--- src/rtl/spi2dac_pkg.sv ---
// spi2dac_pkg: FSM states and MCP4911 write-frame layout shared by the SPI transmitter
package spi2dac_pkg;
    typedef enum logic [2:0] {IDLE, SETUP, SHIFT, HOLD, LDAC} state_t;
    localparam int FRAME_BITS = 16;
    localparam int BUF_BIT = 14;
    localparam int GA_BIT = 13;
    localparam int SHDN_BIT = 12;
    localparam int DATA_LSB = 2;
    localparam int DATA_BITS = 10;

    function automatic logic [FRAME_BITS-1:0] make_frame(
        input logic buf_en,
        input logic ga_n,
        input logic shdn_n,
        input logic [DATA_BITS-1:0] data
    );
        logic [FRAME_BITS-1:0] f;
        f = '0;
        f[BUF_BIT] = buf_en;
        f[GA_BIT] = ga_n;
        f[SHDN_BIT] = shdn_n;
        f[DATA_LSB +: DATA_BITS] = data;
        return f;
    endfunction
endpackage

--- src/rtl/spi_tick_gen.sv ---
// spi_tick_gen: SCK half-period divider, counter held at zero while disabled
module spi_tick_gen #(
    parameter int CLK_DIV = 25
) (
    input  logic sysclk,
    input  logic reset,
    input  logic enable,
    output logic tick
);
    localparam int CW = $clog2(CLK_DIV);
    logic [CW-1:0] cnt;
    assign tick = enable && (cnt == CW'(CLK_DIV - 1));
    always_ff @(posedge sysclk) begin
        if (reset || !enable || tick) cnt <= '0;
        else cnt <= cnt + 1'b1;
    end
endmodule

--- src/rtl/spi2dac_tx.sv ---
// spi2dac_tx: serialises 10-bit samples into MCP4911 SPI frames with a 1-deep pending buffer
module spi2dac_tx
    import spi2dac_pkg::*;
#(
    parameter int CLK_DIV     = 25,
    parameter bit BUF         = 1'b1,
    parameter bit GA_N        = 1'b1,
    parameter bit SHDN_N      = 1'b1,
    parameter int LDAC_CYCLES = 2
) (
    input  logic                 sysclk,
    input  logic                 reset,
    input  logic [DATA_BITS-1:0] data_in,
    input  logic                 load,
    output logic                 busy,
    output logic                 overrun,
    output logic                 dac_cs_n,
    output logic                 dac_sck,
    output logic                 dac_sdi,
    output logic                 dac_ld_n
);
    localparam int BW = $clog2(FRAME_BITS);
    localparam int LW = $clog2(LDAC_CYCLES + 1);
    state_t state_q, state_d;
    logic [FRAME_BITS-1:0] sreg_q, sreg_d;
    logic [BW-1:0] bit_q, bit_d;
    logic [LW-1:0] lc_q, lc_d;
    logic [DATA_BITS-1:0] pend_q, pend_d;
    logic pend_v_q, pend_v_d, sck_d, ovr_d, tick, frame_d;

    spi_tick_gen #(.CLK_DIV(CLK_DIV)) u_tick (
        .sysclk(sysclk),
        .reset (reset),
        .enable(state_q inside {SETUP, SHIFT, HOLD}),
        .tick  (tick)
    );

    always_comb begin
        state_d = state_q;
        sreg_d = sreg_q;
        bit_d = bit_q;
        lc_d = lc_q;
        sck_d = dac_sck;
        pend_d = pend_q;
        pend_v_d = pend_v_q;
        ovr_d = 1'b0;
        case (state_q)
            IDLE: if (load || pend_v_q) begin
                sreg_d = make_frame(BUF, GA_N, SHDN_N, load ? data_in : pend_q);
                bit_d = '0;
                sck_d = 1'b0;
                pend_v_d = 1'b0;
                ovr_d = load && pend_v_q;
                state_d = SETUP;
            end
            SETUP: if (tick) state_d = SHIFT;
            SHIFT: if (tick) begin
                sck_d = !dac_sck;
                if (dac_sck) begin
                    sreg_d = sreg_q << 1;
                    bit_d = bit_q + 1'b1;
                    if (bit_q == BW'(FRAME_BITS - 1)) state_d = HOLD;
                end
            end
            HOLD: if (tick) begin
                lc_d = '0;
                state_d = LDAC;
            end
            LDAC: if (lc_q == LW'(LDAC_CYCLES)) state_d = IDLE;
                  else lc_d = lc_q + 1'b1;
            default: state_d = IDLE;
        endcase
        if (load && state_q != IDLE) begin
            pend_d = data_in;
            pend_v_d = 1'b1;
            ovr_d = pend_v_q;
        end
        frame_d = state_d inside {SETUP, SHIFT, HOLD};
    end

    always_ff @(posedge sysclk) begin
        if (reset) begin
            state_q <= IDLE;
            sreg_q <= '0;
            bit_q <= '0;
            lc_q <= '0;
            pend_q <= '0;
            pend_v_q <= 1'b0;
            dac_cs_n <= 1'b1;
            dac_sck <= 1'b0;
            dac_sdi <= 1'b0;
            dac_ld_n <= 1'b1;
            busy <= 1'b0;
            overrun <= 1'b0;
        end else begin
            state_q <= state_d;
            sreg_q <= sreg_d;
            bit_q <= bit_d;
            lc_q <= lc_d;
            pend_q <= pend_d;
            pend_v_q <= pend_v_d;
            dac_cs_n <= !frame_d;
            dac_sck <= sck_d;
            dac_sdi <= frame_d && sreg_d[FRAME_BITS-1];
            dac_ld_n <= !(state_d == LDAC && lc_d != '0);
            busy <= state_d != IDLE;
            overrun <= ovr_d;
        end
    end
endmodule

--- config.mk ---
export PLATFORM = ihp-sg13g2
export DESIGN_NAME = spi2dac_tx
export DESIGN_NICKNAME = d
export VERILOG_FILES = /design/src/rtl/spi2dac_pkg.sv /design/src/rtl/spi_tick_gen.sv /design/src/rtl/spi2dac_tx.sv
export SDC_FILE = /design/constraint.sdc
export NUM_CORES = 1
export LEC_CHECK = 0
export ABC_AREA = 1
export BUFFER_PORTS_ARGS = -buffer_cell sg13g2_buf_1
export CAP_MARGIN = 10
export CORE_MARGIN = 30
export CORE_UTILIZATION = 55
export CTS_CLUSTER_DIAMETER = 50
export CTS_CLUSTER_SIZE = 7
export DETAILED_ROUTE_END_ITERATION = 12
export PLACE_DENSITY = 0.76
export SLEW_MARGIN = 15
export SYNTH_ARGS = -nofsm -noshare
export SYNTH_HDL_FRONTEND = slang
export SYNTH_SLANG_ARGS = --single-unit
--- constraint.sdc ---
create_clock -name sysclk -period 1.5 [get_ports sysclk]
set_clock_uncertainty 0.05 [all_clocks]
set_input_delay 0.075 -clock sysclk [delete_from_list [all_inputs] [get_ports sysclk]]
set_output_delay 0.075 -clock sysclk [all_outputs]
set_load 0.05 [all_outputs]
Word level (Yosys, flattened, before mapping)
Cells that the tools add are included.

word-level totals
  bits of input ports = 13
  memories kept = 0
  flip-flop bits (word level) = 47
  RAM bits = 0
  logic and storage cells = 83
  ROM bits = 0
  latch bits = 0
  output and inout port bits = 6

operators by class
  divide/modulo/power cells = 0
  add/sub/neg operators = 3
  bitwise operators = 0
  shift operators = 0
  multiply operators = 0
  equality and inequality tests = 14
  reductions and logical operators = 24
  $lt $le $gt $ge = 0
  multiplexer cells = 28

operators with widths
  operator                                                          count
  16-bit two-way mux                                                3
  16-bit case mux with 2 select lines                               1
  3-bit two-way mux                                                 7
  3-bit case mux with 5 select lines                                1
  3-bit by 2-bit == test with 1-bit output (second input constant)  4
  4-bit two-way mux                                                 3
  3-bit nonzero test                                                4
  10-bit two-way mux                                                1
  4-bit case mux with 2 select lines                                1
  2-bit nonzero test                                                4
  1-bit two-way mux                                                 7
  3-bit by 1-bit == test with 1-bit output (second input constant)  2
  3-bit == test (second input constant)                             2
  5-bit by 1-bit adder with 5-bit output (second input constant)    1
  5-bit == test (second input constant)                             1
  1-bit logical AND                                                 5
  4-bit by 1-bit adder with 4-bit output (second input constant)    1
  4-bit == test (second input constant)                             1
  1-bit logical NOT                                                 4
  2-bit two-way mux                                                 2
  2-bit inequality test (second input constant)                     2
  2-bit case mux with 2 select lines                                1
  4-bit AND reduction                                               1
  3-bit logical NOT                                                 1
  other kinds (7)                                                   9

Longest topological paths before layout
Gate-level depths: netlist of the first run.

  depth after elaboration = 8
  depth in mapped cells = 9
  gate-level depth less buffers = 9

Hierarchy
From an unflattened synthesis of the first run, not the netlist that was laid out.

unflattened totals
  cell total of the unflattened synthesis = 252
  area, all modules = 3965.9 um^2

modules (own cells, without submodules)
  module        cells each  area an instance (um^2)  seq. area each (um^2)  times used
  spi2dac_tx    222         3497.8                   1959.6                 1
  spi_tick_gen  30          468.1                    244.9                  1

Worst setup path before layout of the first run
Ideal clock, no wire load.

  path kind = flip-flop to flip-flop
  start point = register state_q[0]
  end point = register sreg_q[10]
  required time = 1.319 ns
  clock period less this slack = 1.040 ns
  cell stages (with the launch flop) = 10
  data arrival time = 0.859 ns
  setup time = 0.131 ns
  path slack = 0.460 ns
  path buffers = 1
  cells stage by stage = dfrbpq_1 > nor2_2 > inv_2 > nor3_2 > inv_4 > nand2_2 > nand2_2 > buf_8 > nand2_2 > a21oi_2

between the ends
  cells in the longest elaborated chain, start to end = 5
  elaborated cells between the ends (all ways) = 12
  classes of those cells = eq/ne: 6; mux: 1; reduce/logical: 5

RTL lines
  element                                                                 RTL line            source
  start, declared                                                         spi2dac_tx.sv:24    state_t state_q, state_d;
  start signal, assigned                                                  spi2dac_tx.sv:96    state_q <= state_d;
  3-bit by 1-bit == test with 1-bit output, or another cell as far along  spi2dac_tx.sv:34    .enable(state_q inside {SETUP, SHIFT, HOLD}),
  3-bit nonzero test                                                      spi2dac_tx.sv:34
  1-bit logical AND                                                       spi_tick_gen.sv:12  assign tick = enable && (cnt == CW'(CLK_DIV - 1));
  2-bit by 1-bit inequality test with 1-bit output (no line)              -
  4-bit AND reduction (no line)                                           -
  end signal, assigned                                                    spi2dac_tx.sv:97    sreg_q <= sreg_d;
  end, declared                                                           spi2dac_tx.sv:25    logic [FRAME_BITS-1:0] sreg_q, sreg_d;

Parallel ways exist; a longest one is shown, timed or not.
A chain may end at the register's enable or synchronous reset.

Worst setup path after layout of the first run
  start point = register u_tick.cnt[0]
  end point = register sreg_q[9]

between the ends
  cells in the longest elaborated chain, start to end = 4

RTL lines
  element                                                     RTL line            source
  start, declared                                             spi_tick_gen.sv:11  logic [CW-1:0] cnt;
  start signal, assigned                                      spi_tick_gen.sv:15  else cnt <= cnt + 1'b1;
  5-bit == test                                               spi_tick_gen.sv:12
  1-bit logical AND                                           spi_tick_gen.sv:12
  2-bit by 1-bit inequality test with 1-bit output (no line)  -
  4-bit AND reduction (no line)                               -

Every way passes these cells.

==> impl_metrics.yaml, run 1 <==
run_status:
  status: "completed"
critical_path:
  crit_family: "simple AND/OR/NAND/NOR gates"
  cp_max_fo: 7
  crit_path_frequent_cell: "nand2_2"
  reg2reg_from: "u_tick.cnt[0]$_SDFF_PP0_"
  path_class: "reg -> reg"
  reg2regPathDepth: 8
  end_kind: "flop"
  cp.depth: 8
  worst-path-buf-inv: 1
  cp_slowest_stage_delay_ps: 210
  r2r_end: "sreg_q[9]$_SDFFE_PP0P_"
  path_cells: "nor2_2, nor2b_2, nand2_1, nand2_2, nand2_2, buf_1, nand2_2, a21oi_2"
  cp.required_ps: 1550
  worst_path_max_delay_cell: "dfrbpq_1"
  r2r_slack_ps: 270
  worstSetupStartpointType: "flop"
  worstPathArrival_ps: 1280
  worstSetupStartpoint: "u_tick.cnt[0]$_SDFF_PP0_"
floorplan:
  die_height_um: 147
  start_util_pct: 57.6
  core_area_sq_um: 7150
  fp-row-count: 22
  num_io_pins: 19
  n_tap_cell: 0
  dieWidth_um: 147
  die_area_sq_um: 21500
power_and_ir_drop:
  leakage_nw: 157
  p_sw_share_pct: 16.5
  power_frac_comb_pct: 7.4
  p_total_w: 0.00235
  pwr-share-clk_pct: 20.5
  vdd_drop_max_mv: 3.12
  cellPowerDensity_nw_per_um2: 483
  switchingPower_w: 0.000388
  internal_power_w: 0.00196
  seqPwrFrac_pct: 72.1
grt:
  grtUsageTotal_pct: 4.34
  grt_pass1_vias: 1854
  antenna_found_initial: 0
  grt_first_pass_wirelength_um: 10600
  gr-total-overflow: 0
  grt_max_degree: 9
synthesis:
  syn_avg_cell_area_sq_um: 15.5
  synthCells: 265
  synth-seq-area-share_pct: 53.5
  ys_ff_latch: 45
  synth_top_area_share_pct: 53.5
  ys_types: 25
  yosysTopAreaCell: "dfrbpq_1"
  synth.top_cells.by_area: "dfrbpq_1, a21oi_1, nand2_1"
  yosys_warnings: 1
  syn-cell-area_sq_um: 4120
placement:
  port_buffers: 18
  gp_congestion: 0.481
  dp_hpwl_um: 5090
drt:
  ant_nets: 0
  metal4WireLength_um: 192
  drc_errors: 0
  dr_wl_metal3_um: 2790
  routedLengthmetal2_um: 3510
  routed_wl_um: 6540
  first_pass_iters: 4
  wl_per_cell_um: 18.5
  drt_iter0_drc: 115
  via_count: 1840
  via_per_inst: 5.20
cts:
  numClockSinks: 45
  cts_setup_buffers: 0
  cts_tree: "built"
  cts_buffer_depth: 2
  cts_hold_buf: 9
  post_cts_resized: 0
  htree_levels: 3
  root_buffer: "buf_4"
  path_clk_slew_ps: 50
  clock_latency_ps: 220
  numCtsBuffers: 9
sta:
  slew_viol_final: 0
  period_share_pct: 82.2
  max_freq_mhz: 811
  max_slew_margin_pct: 89.1
  holdWs_ps: 31.6
  final.setup.tns_ps: 0
  setup_viol: 0
  drv_fanout: 0
  rsz0062_at_grt: "no"
  period_minus_slack_ps: 1230
  tightest_slew_ps: 274
  hold_viol_final: 0
min_path:
  hold_start: "data_in[0]"
  hold_path_class: "in -> reg"
  worstHoldEndpoint: "pend_q[0]$_SDFFE_PP0P_"
  hold_depth: 3
job:
  max_cap_violations: 0
finish:
  antennaDiodeCount: 0
  area_growth_pct: 18.3
  drive_above_1_share_pct: 13.0
  layout.nets: 366
  fillers: 381
## per-layer routing
metal / part of all wire [%] / track usage (%)
Metal4: 2.9 / 0
Metal3: 43 / 6.58
Metal5: 0.63 / 0
Metal2: 54 / 11.3
## cells by family (layout without fill, tap and decap cells)
logic type	Yosys count	after routing	synth area share, %
flip-flops	45	45	53.5
buffers and inverters	43	88	7.18
AND/OR/NAND/NOR	112	112	23.1
XOR/XNOR	2	2	0.705
other	1	45	0.176
AO/OA/AOI/OAI	62	62	15.2
## per-stage QoR
step,utilization [%],std cells,setup slack (ps),area (sq um)
finish,68.2,354,268,4870
global placement,64.1,333,318,4580
CTS,68.2,354,263,4870
floorplan,-,309,460,4440
global route,68.2,354,162,4870
detailed placement,64.1,333,274,4580
## flip-flops by register name (all words and copies together), names as in the netlist, 2 cells and up
| name | flops |
|---|---|
| state_q | 3 |
| pend_q | 10 |
| bit_q | 4 |
| lc_q | 2 |
| sreg_q | 14 |
| u_tick.cnt | 5 |
## power groups by stage
stage	Sequential, W	Clock (W)	Combinational, W
finish	0.00170	0.000481	0.000175
global route	0.00170	0.000535	0.000197
CTS	0.00170	0.000499	0.000174
detailed placement	0.00172	0	0.000159
global placement	0.00172	0	0.000155
floorplan	0.00172	0	0.000109
## cell usage in the layout (no fill, tap or decap), drive strengths merged
| cell | Yosys | layout |
|---|---|---|
| nand2 | 54 | 54 |
| a21oi | 46 | 46 |
| dfrbpq | 45 | 45 |
| tiehi | 1 | 45 |
| buf | 8 | 41 |
| inv | 35 | 38 |
| nor2 | 27 | 27 |
| o21ai | 16 | 16 |
| nor3 | 12 | 12 |
| dlygate4sd3 | 0 | 9 |
| nand3 | 8 | 8 |
| nand2b | 4 | 4 |
| nor2b | 4 | 4 |
| nand4 | 2 | 2 |
| xnor2 | 1 | 1 |
| and3 | 1 | 1 |
| xor2 | 1 | 1 |
## how the worst max path moves through the flow
stage                              endpoint  slack, ps
CTS                  sreg_q[9]$_SDFFE_PP0P_        260
global placement     sreg_q[8]$_SDFFE_PP0P_        320
detailed placement   sreg_q[9]$_SDFFE_PP0P_        270
finish               sreg_q[9]$_SDFFE_PP0P_        270
floorplan           sreg_q[10]$_SDFFE_PP0P_        460
global route         sreg_q[9]$_SDFFE_PP0P_        160
## layout make-up
cell class | instances | area [sq um] | area share, %
clock buffer | 9 | 131 | 2.68
clock inverter | 3 | 16.3 | 0.335
inverter | 35 | 203 | 4.17
multi-input combinational | 176 | 1610 | 33.0
sequential | 45 | 2200 | 45.3
tie | 45 | 327 | 6.70
timing repair buffer | 41 | 381 | 7.82
## worst reg2reg max path, stage delays in order (launching register included)
cell	delay [ps]
dfrbpq_1	210
nor2_2	70
nor2b_2	170
nand2_1	90
nand2_2	90
nand2_2	100
buf_1	200
nand2_2	60
a21oi_2	60
## synth_stat cells
master    count
dfrbpq_1     45
nand2_1      42
a21oi_1      34
inv_1        30
nor2_1       24
o21ai_1      16
a21oi_2      12
nand2_2      12
nor3_1       10
nand3_1       8
buf_1         5
inv_2         4
nand2b_1      4
nor2_2        3
buf_8         2
nand4_1       2
nor2b_1       2
nor2b_2       2
nor3_2        2
and3_1        1
buf_2         1
inv_4         1
tiehi         1
xnor2_1       1
xor2_1        1
(Power assumes the default switching activity.)
==> run 2, diff against run 1 <==
--- a/config.mk
+++ b/config.mk
@@ -5,11 +5,11 @@
 export SDC_FILE = /design/constraint.sdc
 export NUM_CORES = 1
 export LEC_CHECK = 0
-export ABC_AREA = 1
+export ABC_AREA = 0
 export BUFFER_PORTS_ARGS = -buffer_cell sg13g2_buf_1
 export CAP_MARGIN = 10
 export CORE_MARGIN = 30
-export CORE_UTILIZATION = 55
+export CORE_UTILIZATION = 53
 export CTS_CLUSTER_DIAMETER = 50
 export CTS_CLUSTER_SIZE = 7
 export DETAILED_ROUTE_END_ITERATION = 12
==> constraint.sdc (replaced) <==
create_clock -name sysclk -period 1.1 [get_ports sysclk]
set_clock_uncertainty 0.05 [all_clocks]
set_input_delay 0.055 -clock sysclk [delete_from_list [all_inputs] [get_ports sysclk]]
set_output_delay 0.055 -clock sysclk [all_outputs]
set_load 0.05 [all_outputs]
==> impl_metrics.yaml, run 2 <==
job:
  max_cap_violations: 0
drt:
  via_per_inst: 5.44
  ant_nets: 0
  drt_iter0_drc: 160
  first_pass_iters: 5
  wl_per_cell_um: 20.0
  routed_wl_um: 7170
  drc_errors: 0
  via_count: 1949
sta:
  hold_viol_final: 0
  slew_viol_final: 0
  max_slew_margin_pct: 90.9
  setup_viol: 19
  max_freq_mhz: 841
  drv_fanout: 0
  period_minus_slack_ps: 1190
  final.setup.tns_ps: -668
  worst_slack_ps: -88.5
  tightest_slew_ps: 229
  rsz0062_at_grt: "yes"
  period_share_pct: 108
synthesis:
  yosys_warnings: 1
  syn-cell-area_sq_um: 4030
  ys_ff_latch: 45
  synth-compound-area-share_pct: 12.0
  syn_avg_cell_area_sq_um: 17.6
  yosysTopAreaCell: "dfrbpq_1"
  synth.most_common_cell: "dfrbpq_1"
  synth_top_area_share_pct: 54.7
  synth_flop_cell: "dfrbpq_1"
  yosys.area_share.simple_pct: 21.4
  synthCells: 229
  synthMuxAreaShare_pct: 4.95
  synth-seq-area-share_pct: 54.7
  synthTopCellsByCount: "dfrbpq_1, nand2_1, nor2_1, nor3_1, a21oi_1"
  synth_xor_area_share_pct: 1.80
  synth.top_cells.by_area: "dfrbpq_1, mux2_1, a221oi_1"
  synth_comb_area_leader: "simple AND/OR/NAND/NOR gates"
  ys_types: 31
placement:
  gp_congestion: 0.489
  port_buffers: 18
  dp_hpwl_um: 5190
  place_inst: 326
grt:
  grt_pass1_vias: 2027
  grt_max_degree: 9
  grt_first_pass_wirelength_um: 11500
  gr-total-overflow: 0
  antenna_found_initial: 0
  grtUsageTotal_pct: 4.58
finish:
  reg_top3: "sreg_q (14), pend_q (10), u_tick.cnt (5)"
  finalNonFillerCells: 358
  fillers: 345
  area_growth_pct: 34.4
  layout.nets: 370
  largest_register: "sreg_q"
  antennaDiodeCount: 0
  largest_reg_flops: 14
  drive_above_1_share_pct: 20.7
  final_common_cell: "buf_1"
  final_cell_mix: "buf_1, tiehi, dfrbpq_1"
floorplan:
  dieWidth_um: 147
  die_height_um: 147
  num_io_pins: 19
  start_util_pct: 53.4
  die_area_sq_um: 21700
  fp-row-count: 23
  n_tap_cell: 0
  core_area_sq_um: 7550
min_path:
  hold_depth: 2
  hold_path_class: "in -> reg"
critical_path:
  worstSetupStartpointType: "flop"
  path_class: "reg -> reg"
  end_kind: "flop"
  cp.required_ps: 1140
  worstPathArrival_ps: 1230
  cp_max_fo: 4
  reg2regPathDepth: 8
cts:
  htree_levels: 3
  cts_buffer_depth: 2
  numClockSinks: 45
  path_clk_slew_ps: 50
  clock_latency_ps: 230
  numCtsBuffers: 9
  root_buffer: "buf_4"
  cts_tree: "built"
run_status:
  status: "finished, violations left"
  violations: "setup timing"
power_and_ir_drop:
  leakage_nw: 166
  vdd_drop_max_mv: 5.37
  cellPowerDensity_nw_per_um2: 618
## run 2: layer usage
metal / global-route usage [%] / wire length (um) / vias up
Metal5: 0 / 12 / -
Metal4: 0 / 205 / 4
Metal2: 11.8 / 4020 / 853
Metal3: 7.10 / 2940 / 40
Metal1: - / - / 1052
## run 2: worst paths after layout
| kind | from | endpoint | slack (ps) |
|---|---|---|---|
| worst min register to register | pend_v_q$_SDFFE_PP0P_ | overrun$_SDFF_PP0_ | 230 |
| worst min-delay path | reset | dac_cs_n$_SDFF_PP1_ | 30 |
| worst max-delay path | state_q[1]$_SDFF_PP0_ | sreg_q[3]$_SDFFE_PP0P_ | -90 |
| worst max register to register | state_q[1]$_SDFF_PP0_ | sreg_q[3]$_SDFFE_PP0P_ | -90 |
## run 2: power breakdown
part           total (W)  switching, W  internal (W)
clock           0.000656      0.000348      0.000309
combinational   0.000377      0.000193      0.000184
sequential       0.00232     0.0000260       0.00229
total            0.00335      0.000566       0.00278
## run 2: layout make-up
class	count	area (sq um)	share of cell area, %
clock buffer	9	131	2.41
clock inverter	3	16.3	0.301
inverter	11	59.9	1.10
multi-input combinational	160	1810	33.3
sequential	45	2210	40.8
tie	45	327	6.02
timing repair buffer	85	871	16.1
## run 2: per-stage QoR
stage / worst slack, ps / cell area [sq um] / hold WS, ps / utilization, % / total power [W]
CTS: -62.1 / 5200 / 29.0 / 68.8 / 0.00332
floorplan: -78.7 / 4360 / 111 / - / 0.00252
finish: -88.5 / 5420 / 30.5 / 71.8 / 0.00335
global placement: -22.9 / 4780 / 183 / 63.2 / 0.00262
detailed placement: -44.4 / 4780 / 190 / 63.2 / 0.00263
global route: -180 / 5420 / 32.2 / 71.8 / 0.00347
## run 2: cell families after synthesis
kind of cell,after synthesis
DFF,45
buffers and inverters,23
AOI/OAI and AO/OA,43
xor gates and xnor gates,5
and+or+nand+nor,101
other,1
muxes,11
## run 2: repair_timing
item	in CTS	in global routing
hold buffers	10	0
setup buffers	8	5
cloned	0	0
hold endpoints to repair	10	0
resized for setup	13	40
endpoints found under the setup margin	16	35
pin swaps	15	34
## run 2: critical path, cell delays in order (launching register included)
cell	delay, ps
dfrbpq_2	190
buf_2	80
nor3_2	130
buf_1	100
nor2b_2	130
buf_8	100
buf_1	80
a221oi_1	80
nor3_1	110
